### config.mk
export PLATFORM = asap7
export DESIGN_NAME = pipelined_addsub
export DESIGN_NICKNAME = d
export VERILOG_FILES = /design/src/rtl/pipelined_addsub.sv
export SDC_FILE = /design/constraint.sdc
export NUM_CORES = 1
export LEC_CHECK = 0
export BUFFER_PORTS_ARGS = -buffer_cell BUFx2_ASAP7_75t_R
export CORE_MARGIN = 2
export CORE_UTILIZATION = 40
export CORNER = TC
export DETAILED_ROUTE_END_ITERATION = 7
export HOLD_SLACK_MARGIN = 12.0
export PLACE_DENSITY = 0.59
export SETUP_SLACK_MARGIN = 40.0
export SYNTH_ARGS = -nofsm -noshare
export SYNTH_HDL_FRONTEND = slang
export SYNTH_SLANG_ARGS = --single-unit
### constraint.sdc
# times in ps, capacitances in fF
create_clock -name clk -period 360 [get_ports clk]
set_input_delay 90 -clock clk [delete_from_list [all_inputs] [get_ports clk]]
set_output_delay 90 -clock clk [all_outputs]
set_load 5 [all_outputs]
### src/rtl/pipelined_addsub.sv
// pipelined_addsub: WIDTH-bit adder/subtractor with the carry chain split into STAGES registered slices
module pipelined_addsub #(
  parameter int WIDTH  = 8,
  parameter int STAGES = 2
) (
  input  logic             clk,
  input  logic             rst,
  input  logic             in_valid,
  output logic             in_ready,
  input  logic [WIDTH-1:0] a,
  input  logic [WIDTH-1:0] b,
  input  logic             sub,
  output logic             out_valid,
  input  logic             out_ready,
  output logic [WIDTH-1:0] sum,
  output logic             cout,
  output logic             ovf
);
  localparam int SW = WIDTH / STAGES;
  logic             adv;
  logic [WIDTH-1:0] b_eff;
  logic             ovf_q, ovf_d;
  assign b_eff = sub ? ~b : b;
  for (genvar k = 0; k < STAGES; k++) begin : g_st
    logic                  v_i, c_i, c_q, c_d, v_q;
    logic [SW-1:0]         as_i, bs_i, ss;
    logic [(k+1)*SW-1:0]   s_q, s_d;
    if (k == 0) begin : g_head
      assign as_i = a[SW-1:0];
      assign bs_i = b_eff[SW-1:0];
      assign c_i  = sub;
      assign v_i  = in_valid;
      assign s_d  = ss;
    end else begin : g_tail
      assign as_i = g_st[k-1].g_ops.ah_q[k*SW +: SW];
      assign bs_i = g_st[k-1].g_ops.bh_q[k*SW +: SW];
      assign c_i  = g_st[k-1].c_q;
      assign v_i  = g_st[k-1].v_q;
      assign s_d  = {ss, g_st[k-1].s_q};
    end
    // slice adder fed by the previous slice's registered carry
    always_comb {c_d, ss} = {1'b0, as_i} + {1'b0, bs_i} + {{SW{1'b0}}, c_i};
    // stage register: valid, carry and completed low sum bits advance together
    always_ff @(posedge clk)
      if (rst) begin
        v_q <= 1'b0;
        c_q <= 1'b0;
        s_q <= '0;
      end else if (adv) begin
        v_q <= v_i;
        c_q <= c_d;
        s_q <= s_d;
      end
    if (k < STAGES - 1) begin : g_ops
      logic [WIDTH-1:(k+1)*SW] ah_q, bh_q, ah_d, bh_d;
      if (k == 0) begin : g_src
        assign ah_d = a[WIDTH-1:SW];
        assign bh_d = b_eff[WIDTH-1:SW];
      end else begin : g_fwd
        assign ah_d = g_st[k-1].g_ops.ah_q[WIDTH-1:(k+1)*SW];
        assign bh_d = g_st[k-1].g_ops.bh_q[WIDTH-1:(k+1)*SW];
      end
      // skew register: operand bits not yet consumed travel with the beat
      always_ff @(posedge clk)
        if (rst) begin
          ah_q <= '0;
          bh_q <= '0;
        end else if (adv) begin
          ah_q <= ah_d;
          bh_q <= bh_d;
        end
    end
  end
  // signed overflow from the top slice's operand and result sign bits
  always_comb ovf_d = (g_st[STAGES-1].as_i[SW-1] == g_st[STAGES-1].bs_i[SW-1]) &&
                      (g_st[STAGES-1].ss[SW-1] != g_st[STAGES-1].as_i[SW-1]);
  // overflow flag registered alongside the final stage
  always_ff @(posedge clk)
    if (rst) ovf_q <= 1'b0;
    else if (adv) ovf_q <= ovf_d;
  assign out_valid = g_st[STAGES-1].v_q;
  assign sum       = g_st[STAGES-1].s_q;
  assign cout      = g_st[STAGES-1].c_q;
  assign ovf       = ovf_q;
  assign adv       = !out_valid || out_ready;
  assign in_ready  = adv;
endmodule

==> results of run 1 <==
==> metal layers <==
| metal | vias up | GRT usage | share of wire |
|---|---|---|---|
| M4 | 29 | 0.0135 | 0.069 |
| M6 | 0 | 0 | 0 |
| M2 | 679 | 0.0712 | 0.37 |
| M5 | 0 | 0.0236 | 0.081 |
| M3 | 57 | 0.0702 | 0.47 |
| M1 | 533 | - | - |
| M7 | - | 0 | 0 |
==> worst max-delay path by stage <==
stage	start	end	slack [ps]	depth (start not counted)
6_report	g_st[0].g_ops.ah_q[4]$_SDFFE_PP0P_	sum[7]$_SDFFE_PP0P_	61	8
5_1_grt	g_st[0].g_ops.ah_q[4]$_SDFFE_PP0P_	sum[7]$_SDFFE_PP0P_	51	8
4_1_cts	g_st[0].g_ops.ah_q[4]$_SDFFE_PP0P_	sum[7]$_SDFFE_PP0P_	63	8
3_5_place_dp	sub	g_st[0].s_q[3]$_SDFFE_PP0P_	47	7
3_3_place_gp	sub	g_st[0].s_q[3]$_SDFFE_PP0P_	52	7
2_1_floorplan	sub	g_st[0].s_q[2]$_SDFFE_PP0P_	65	6
==> final cells by class <==
cell class,count,area share
Multi-Input combinational cell,89,0.452
Sequential cell,25,0.314
Timing Repair Buffer,36,0.115
Tap cell,50,0.0627
Inverter,23,0.0433
Clock buffer,4,0.0125
==> worst max-delay path: stages (launching register included) <==
cell	delay, ps
DFFHQNx1	57
INVx1	20
FAx1	35
MAJx2	38
MAJx2	30
INVx1	14
FAx1	47
NAND2x1	19
OA211x2	28
==> cell usage in the layout (no fill, tap or decap) <==
cell type | netlist | routed
XOR2x2 | 6 | 6
AND3x2 | 1 | 1
AND2x2 | 2 | 2
NOR2x1 | 1 | 1
OA211x2 | 24 | 24
AO221x1 | 1 | 1
NAND2x1 | 18 | 18
OR2x2 | 3 | 3
OR4x1 | 1 | 1
DFFHQNx1 | 25 | 25
OR3x1 | 2 | 2
OR2x4 | 1 | 1
BUFx2 | 5 | 36
FAx1 | 4 | 4
OA21x2 | 4 | 4
XNOR2x2 | 7 | 7
BUFx3 | 2 | 4
AOI211x1 | 1 | 1
AO21x1 | 3 | 3
NOR2x2 | 1 | 1
AND3x1 | 2 | 2
MAJx2 | 4 | 4
INVx1 | 23 | 23
AOI21x1 | 2 | 2
MAJx3 | 1 | 1
==> power by group through the flow <==
stage	clock network, mW	logic (mW)	registers [mW]
after detailed placement	0	0.0664	0.102
after CTS	0.0363	0.0665	0.0987
after floorplan	0	0.0538	0.102
after global placement	0	0.0657	0.102
after global routing	0.0386	0.0691	0.0991
final	0.0360	0.0659	0.0986
==> per-stage QoR <==
step / worst slack [ps] / cells / instance area [um2] / util
after detailed placement: 47.2 / 223 / 22.9 / 0.492
final: 61.3 / 227 / 23.2 / 0.498
after CTS: 62.6 / 227 / 23.2 / 0.498
after floorplan: 65.4 / 145 / 19.5 / -
after global routing: 51.0 / 227 / 23.2 / 0.498
after global placement: 51.9 / 223 / 22.9 / 0.492
==> state kept, by name, indices dropped and copies added, names as in the netlist <==
name	cells
cout	1
g_st.c_q	1
g_st.g_ops.ah_q	4
g_st.g_ops.bh_q	4
g_st.s_q	4
g_st.v_q	1
out_valid	1
ovf	1
sum	8
==> cells by family (layout without fill, tap and decap cells) <==
kind of cell             count (synthesis)  count (layout)  synth area share
adder cells (fa/ha/maj)                  9               9            0.0763
XOR/XNOR                                13              13             0.107
AND/OR/NAND/NOR                         32              32             0.150
AO/OA/AOI/OAI                           35              35             0.206
buffers and inverters                   31              63            0.0868
flip-flops                              25              25             0.374
==> cell usage after synthesis <==
cell type / count
AND2x2: 2
AND3x1: 2
AND3x2: 1
AO21x1: 3
AO221x1: 1
AOI211x1: 1
AOI21x1: 2
BUFx2: 5
BUFx3: 2
BUFx6f: 1
DFFHQNx1: 25
FAx1: 4
INVx1: 23
MAJx2: 4
MAJx3: 1
NAND2x1: 18
NOR2x1: 1
NOR2x2: 1
OA211x2: 24
OA21x2: 4
OR2x2: 3
OR2x4: 1
OR3x1: 2
OR4x1: 1
XNOR2x2: 7
XOR2x2: 6
==> impl_metrics.py, run 1 <==
metrics = {
    "sta": {
        "setup_viol": 0,
        "whs_ps": 44.0,
        "hold_violations": 0,
        "rsz0062_at_grt": "no",
        "min_period_over_period": 0.830,
        "min_period_ps": 299,
        "max_freq_ghz": 3.35,
        "worstMarginPinSlew_ps": 132,
        "fin_skew_ps": 4.90,
        "maxSlewViolCount": 0,
        "tns_ps": 0,
        "slew_headroom": 0.587,
    },
    "global_routing": {
        "track_usage": 0.0364,
        "grt_pass1_vias": 1221,
        "grt.overflow.total": 0,
        "grt_max_degree": 26,
        "grt_pass1_wl_um": 573,
    },
    "cts": {
        "cts_tree": "done",
        "cts_buffers": 3,
        "path_clk_slew_ps": 43,
        "ctsLongestPathBuffers": 2,
        "cts_resized": 0,
        "h-tree-depth": 1,
        "root_buffer": "BUFx2",
        "cts_sinks": 25,
        "cts_post_setup_buffers_inserted": 0,
        "clk_latency_ps": 50,
        "cts_hold_repair.buffers": 0,
    },
    "yosys": {
        "syn_area_um2": 19.5,
        "synth_warnings": 1,
        "netlist-cell-type-count": 26,
        "yosysTopAreaCellShare": 0.374,
        "synth_area_per_cell_um2": 0.134,
        "synth_top_cell_by_area": "DFFHQNx1",
        "yosysSeqAreaShare": 0.374,
        "synth_area_leaders": "DFFHQNx1, OA211x2, NAND2x1",
        "synth_nets": 170,
        "synth_cells": 145,
        "synth_seq_cells": 25,
    },
    "critical_path": {
        "endpoint_kind": "register",
        "rr_endpoint": "sum[7]$_SDFFE_PP0P_",
        "cp.arrival_ps": 338,
        "worstPathRequired_ps": 400,
        "r2r-start": "g_st[0].g_ops.ah_q[4]$_SDFFE_PP0P_",
        "crit_path_max_fanout": 3,
        "crit_type": "reg2reg",
        "start_kind": "register",
        "ff2ff_setup_slack_ps": 61,
        "reg2reg_depth": 8,
    },
    "floorplan": {
        "io_pins": 33,
        "die_x_um": 11.0,
        "start_util": 0.418,
        "fp-row-count": 25,
        "core_um2": 46.7,
        "fp.dieH_um": 11.0,
        "dieArea_um2": 121,
    },
    "run_status": {
        "status": "finished clean",
    },
    "route": {
        "dr.pass1.iters": 2,
        "route.m4.wl_um": 25,
        "vias": 1298,
        "wl_m2_um": 134,
        "drt_wl_total_um": 360,
        "drc": 0,
        "m3_length_um": 170,
        "viasPerCell": 5.72,
        "drtAntennaViolNets": 0,
        "drt_iter0_drc": 2,
        "wl_per_cell_um": 1.59,
    },
    "power_and_ir_drop": {
        "peakVddDrop_v": 0.00175,
        "p_seq_frac": 0.492,
        "power_frac_comb": 0.329,
        "p_leak_nw": 18.3,
        "intPower_uw": 140,
        "power_frac_clock": 0.180,
        "power.density_nw_per_um2": 8630,
        "switching_share": 0.302,
        "power_uw": 200,
        "p_sw_uw": 60.5,
    },
    "flow_run": {
        "drv_cap": 0,
    },
    "layout": {
        "area_delta_synth_final_pct": 19.2,
        "drive_gt1_frac": 0.531,
        "fin_nets": 203,
        "regArea_um2": 7.29,
        "nFillCells": 253,
        "diodes": 0,
        "multi_input_area_um2": 10.5,
    },
    "place": {
        "port_buffers": 32,
        "hpwlAfterDp_um": 288,
        "place_congestion": 0.504,
    },
    "min_path": {
        "whs_path_depth": 2,
        "min_to": "out_valid$_SDFFE_PP0P_",
        "hold_start": "rst",
        "hold_path_class": "in2reg",
    },
}
Power figures use the tool's default switching activity.
==> inputs of run 2 (changes only) <==
Settings changed: ABC_AREA set to 1.
Clock period 360 ps to 280 ps, I/O delays scaled along.
==> run 2 against run 1 <==
Effect of this change:
- register-to-register slack got worse by 33 ps
- first-iteration DRC count increased to 11 times the previous value
- global-route usage increased by 0.074 points
- largest power group unchanged
==> impl_metrics.py, run 2 <==
metrics = {
    "run_status": {
        "status": "finished clean",
    },
    "route": {
        "m3_length_um": 163,
        "viasPerCell": 5.48,
        "drc": 0,
        "wl_per_cell_um": 1.53,
        "drt_iter0_drc": 22,
        "route.m4.wl_um": 31,
        "dr.pass1.iters": 2,
        "wl_m2_um": 145,
        "vias": 1304,
        "drt_wl_total_um": 364,
        "drtAntennaViolNets": 0,
    },
    "sta": {
        "setup_viol": 0,
        "maxSlewViolCount": 0,
        "worstMarginPinSlew_ps": 76.4,
        "fin_skew_ps": 4.45,
        "whs_ps": 42.4,
        "rsz0062_at_grt": "yes",
        "hold_violations": 0,
        "slew_headroom": 0.761,
        "worst_slack_ps": 27.9,
        "max_freq_ghz": 3.97,
        "min_period_ps": 252,
        "tns_ps": 0,
        "min_period_over_period": 0.900,
    },
    "floorplan": {
        "dieArea_um2": 124,
        "start_util": 0.427,
        "fp-row-count": 25,
        "fp.dieH_um": 11.1,
        "core_um2": 47.7,
        "io_pins": 33,
        "die_x_um": 11.1,
    },
    "yosys": {
        "async_flop_share": 0,
        "syn_area_um2": 20.4,
        "synth_area_leaders": "DFFHQNx1, AOI21x1, OA21x2",
        "synth_flop_cell": "DFFHQNx1",
        "yosysTopAreaCellShare": 0.358,
        "synth_seq_cells": 25,
        "yosysSeqAreaShare": 0.358,
        "synth_warnings": 1,
        "synthTopCellsByCount": "DFFHQNx1, INVx1, AOI21x1, AO21x1, OA21x2",
        "synth_nets": 180,
        "netlist-cell-type-count": 23,
        "synth_top_cell_by_area": "DFFHQNx1",
        "synth_cells": 155,
        "synth_area_per_cell_um2": 0.132,
    },
    "critical_path": {
        "start_kind": "register",
        "endpoint_kind": "register",
        "r2r-start": "g_st[0].c_q$_SDFFE_PP0P_",
        "crit_path_max_fanout": 3,
        "reg2reg_depth": 7,
        "cp.arrival_ps": 288,
        "worstPathRequired_ps": 316,
        "ff2ff_setup_slack_ps": 28,
        "rr_endpoint": "sum[7]$_SDFFE_PP0P_",
        "crit_type": "reg2reg",
    },
    "layout": {
        "final_cell_mix": "BUFx2, DFFHQNx1, INVx1, AOI21x1, AO21x1",
        "layoutNonFillerInstCount": 238,
        "fin_nets": 214,
        "area_delta_synth_final_pct": 19.2,
        "largest_reg_flops": 8,
        "drive_gt1_frac": 0.426,
        "layout_commonest_cell": "BUFx2",
        "diodes": 0,
    },
    "cts": {
        "root_buffer": "BUFx2",
        "ctsLongestPathBuffers": 2,
        "cts_sinks": 25,
        "h-tree-depth": 1,
        "clk_latency_ps": 50,
        "cts_tree": "done",
        "cts_buffers": 3,
        "cts_hold_repair.buffers": 0,
        "path_clk_slew_ps": 42,
    },
    "min_path": {
        "whs_path_depth": 3,
        "hold_path_class": "in2reg",
        "min_to": "g_st[0].g_ops.bh_q[5]$_SDFFE_PP0P_",
        "hold_start": "b[5]",
    },
    "global_routing": {
        "grt_pass1_vias": 1274,
        "grt_max_degree": 30,
        "grt.overflow.total": 0,
        "grt_pass1_wl_um": 595,
        "track_usage": 0.0372,
    },
    "place": {
        "hpwlAfterDp_um": 292,
        "dpl.cell_count": 232,
        "port_buffers": 32,
        "place_congestion": 0.522,
        "place_ws_ps": 19.2,
    },
    "power_and_ir_drop": {
        "p_leak_nw": 19.0,
        "power.density_nw_per_um2": 10600,
        "peakVddDrop_v": 0.00212,
        "power_uw": 259,
    },
    "flow_run": {
        "drv_cap": 0,
    },
}
run 2: critical path, stage by stage (launching register included):
cell      delay (ps)
DFFHQNx1          62
INVx1             14
FAx1              41
OAI22x1           23
OAI21x1           21
INVx2             13
FAx1              49
AOI21x1           16
run 2: logic make-up after synthesis:
| logic type | after synthesis | synth area share |
|---|---|---|
| flip-flops | 25 | 0.358 |
| adder cells (fa/ha/maj) | 5 | 0.0465 |
| buffers and inverters | 35 | 0.0973 |
| AO/OA/AOI/OAI | 58 | 0.300 |
| AND/OR/NAND/NOR | 17 | 0.0794 |
| XOR/XNOR | 15 | 0.119 |
run 2: routing by layer:
layer	up-vias	part of all wire	global-route usage
M6	0	0	0
M1	548	-	-
M3	55	0.45	0.0670
M7	-	0	0
M5	0	0.063	0.0233
M2	682	0.40	0.0761
M4	19	0.085	0.0162
run 2: worst max path at each step:
stage / start / to / slack, ps / cells after the start
detailed placement: g_st[0].c_q$_SDFFE_PP0P_ / sum[7]$_SDFFE_PP0P_ / 19 / 7
finish: g_st[0].c_q$_SDFFE_PP0P_ / sum[7]$_SDFFE_PP0P_ / 28 / 7
CTS: g_st[0].c_q$_SDFFE_PP0P_ / sum[7]$_SDFFE_PP0P_ / 22 / 7
floorplan: g_st[0].g_ops.ah_q[4]$_SDFFE_PP0P_ / sum[7]$_SDFFE_PP0P_ / 33 / 7
global route: g_st[0].g_ops.ah_q[4]$_SDFFE_PP0P_ / sum[7]$_SDFFE_PP0P_ / 14 / 7
global placement: g_st[0].c_q$_SDFFE_PP0P_ / sum[7]$_SDFFE_PP0P_ / 23 / 7
run 2: area by class of cell:
| cell class | instances | area [um2] |
|---|---|---|
| fillers | 277 | 23.4 |
| multi-input cells | 95 | 11.1 |
| flip-flops and latches | 25 | 7.29 |
| repair buffers | 37 | 2.90 |
| well taps | 50 | 1.46 |
| inverters | 27 | 1.25 |
| clock buffers | 4 | 0.292 |
run 2: metrics by stage:
step                      utilization  cell area (um2)
after floorplan                     -             20.4
after global placement          0.497             23.8
after detailed placement        0.497             23.8
after CTS                       0.507             24.2
after global routing            0.509             24.3
final                           0.509             24.3
run 2: power by group:
group	internal, mW	switching (mW)	total (mW)
logic	0.0403	0.0449	0.0852
clock network	0.0146	0.0315	0.0461
registers	0.120	0.00753	0.127
run 2: what timing repair did:
| action | CTS | global route |
|---|---|---|
| cloned | 0 | 0 |
| resized for setup | 4 | 0 |
| pin swaps | 4 | 2 |
| setup buffers | 1 | 1 |
| endpoints found under the hold margin | 0 | 0 |
| endpoints found under the setup margin | 2 | 4 |
==> inputs of run 3 (changes only) <==
Settings changed: CTS_BUF_LIST set to BUFx16f_ASAP7_75t_R.
==> run 3 against run 2 <==
Effect of this change:
- fmax grew 3.6%
- core utilization grew 1.1 points
- largest cell class unchanged
- critical path type unchanged
- first-iteration DRC count shrank 14%
- non-clock buffer count shrank 1
- combinational power shrank 0.6%
- clock-buffer cell count shrank 1
- highest routed layer unchanged
- sequential share of layout area shrank 0.65 points
==> impl_metrics.py, run 3 (synthesized netlist as in run 2, its figures left out) <==
metrics = {
    "critical_path": {
        "worstPathRequired_ps": 303,
        "rr_endpoint": "sum[7]$_SDFFE_PP0P_",
        "endpoint_kind": "register",
        "crit_type": "reg2reg",
        "ff2ff_setup_slack_ps": 37,
        "start_kind": "register",
        "cp_slowest_cell": "DFFHQNx1",
        "cp.arrival_ps": 267,
        "r2r-start": "g_st[0].c_q$_SDFFE_PP0P_",
        "crit_path_max_fanout": 3,
        "max_stage_delay_ps": 53,
        "reg2reg_depth": 7,
        "crit_family": "adder cells",
        "path_buf_inv": 2,
        "path_cells": "INVx1, FAx1, OAI22x1, OAI21x1, INVx2, FAx1, AOI21x1",
        "crit_path_frequent_cell": "FAx1",
    },
    "sta": {
        "rsz0062_at_grt": "yes",
        "worstMarginPinSlew_ps": 76.8,
        "setup_viol": 0,
        "max_freq_ghz": 4.11,
        "whs_ps": 52.0,
        "min_period_over_period": 0.869,
        "fin_skew_ps": 1.80,
        "slew_headroom": 0.760,
        "min_period_ps": 243,
        "maxSlewViolCount": 0,
        "tns_ps": 0,
        "hold_violations": 0,
    },
    "floorplan": {
        "die_x_um": 11.1,
        "dieArea_um2": 124,
        "fp.dieH_um": 11.1,
        "io_pins": 33,
        "core_um2": 47.7,
        "fp-row-count": 25,
        "start_util": 0.427,
    },
    "global_routing": {
        "grt_pass1_vias": 1268,
        "grt_max_degree": 30,
        "grtUsagem4": 0.0162,
        "track_usage": 0.0373,
        "grt.overflow.total": 0,
        "grt.busiest_layer": "M2",
        "use_m3": 0.0663,
        "grt_pass1_wl_um": 596,
        "use_m2": 0.0784,
    },
    "route": {
        "dr.pass1.iters": 2,
        "drt_iter0_drc": 19,
        "drt_wl_total_um": 364,
        "drtAntennaViolNets": 0,
        "viasPerCell": 5.48,
        "drc": 0,
        "vias": 1299,
        "wl_per_cell_um": 1.54,
    },
    "min_path": {
        "min_to": "sum[0]$_SDFFE_PP0P_",
        "hold_start": "g_st[0].s_q[0]$_SDFFE_PP0P_",
        "whs_path_depth": 1,
        "hold_path_class": "reg2reg",
    },
    "power_and_ir_drop": {
        "p_leak_nw": 19.8,
        "peakVddDrop_v": 0.00347,
        "power.density_nw_per_um2": 13200,
        "power_uw": 327,
    },
    "layout": {
        "fin_area_um2": 24.8,
        "layout_commonest_cell": "BUFx2",
        "largest_reg_flops": 8,
        "final_core_util": 0.520,
        "diodes": 0,
        "drive_gt1_frac": 0.412,
        "final_cell_mix": "BUFx2, DFFHQNx1, INVx1, AOI21x1, AO21x1",
        "nFillCells": 268,
        "fin_nets": 213,
        "area_delta_synth_final_pct": 21.9,
    },
    "cts": {
        "root_buffer": "BUFx16f",
        "cts_buffers": 3,
        "cts_tree": "done",
        "clk_latency_ps": 37,
        "cts_resized": 0,
        "h-tree-depth": 1,
        "cts_sinks": 25,
        "path_clk_slew_ps": 12,
        "ctsLongestPathBuffers": 2,
    },
    "place": {
        "hpwlAfterDp_um": 292,
        "place_congestion": 0.522,
        "port_buffers": 32,
        "detailed_place.area_um2": 23.8,
    },
    "run_status": {
        "status": "finished clean",
    },
    "flow_run": {
        "drv_cap": 0,
    },
}
==> run 3: changes by cell type in the layout (fill, tap and decap cells not counted), sizes merged <==
cell	delta
INV	+1
BUF	-2
==> run 3: metrics by stage <==
step	worst slack, ps	instances
2_1_floorplan	32.6	155
3_3_place_gp	23.4	232
3_5_place_dp	19.2	232
4_1_cts	31.4	237
5_1_grt	24.9	237
6_report	36.6	237
==> run 3: layout make-up <==
class,instances,area [um2],share of cell area
Tap cell,50,1.46,0.0587
Sequential cell,25,7.29,0.293
Inverter,27,1.24,0.0499
Clock inverter,1,0.0437,0.00176
Timing Repair Buffer,36,2.74,0.110
Clock buffer,3,0.962,0.0387
Multi-Input combinational cell,95,11.1,0.447
==> run 3: worst register-to-register path, stage by stage, from the launching register on <==
cell      delay (ps)
DFFHQNx1          53
INVx1             14
FAx1              41
OAI22x1           23
OAI21x1           21
INVx2             13
FAx1              49
AOI21x1           16
==> run 3: where the power goes <==
group | switching (mW) | total [mW] | internal [mW]
combinational | 0.0448 | 0.0847 | 0.0398
clock | 0.0379 | 0.113 | 0.0750
sequential | 0.00752 | 0.130 | 0.122
==> run 3: worst max-delay path by stage <==
stage                                             from             endpoint  slack [ps]  cells after the start
CTS                           g_st[0].c_q$_SDFFE_PP0P_  sum[7]$_SDFFE_PP0P_          31                      7
global placement              g_st[0].c_q$_SDFFE_PP0P_  sum[7]$_SDFFE_PP0P_          23                      7
finish                        g_st[0].c_q$_SDFFE_PP0P_  sum[7]$_SDFFE_PP0P_          37                      7
floorplan           g_st[0].g_ops.ah_q[4]$_SDFFE_PP0P_  sum[7]$_SDFFE_PP0P_          33                      7
detailed placement            g_st[0].c_q$_SDFFE_PP0P_  sum[7]$_SDFFE_PP0P_          19                      7
global route        g_st[0].g_ops.ah_q[4]$_SDFFE_PP0P_  sum[7]$_SDFFE_PP0P_          25                      7
==> run 3: repair_timing <==
| action | CTS | global route |
|---|---|---|
| endpoints found under the setup margin | 1 | 2 |
| pin swaps | 3 | 1 |
| hold buffers | 0 | 0 |
| cloned | 0 | 0 |
| setup buffers | 1 | 0 |
==> run 3: layer usage <==
metal,wire (um),share of wire
M7,0,0
M6,0,0
M5,23,0.063
M4,32,0.088
M3,162,0.45
M2,145,0.40
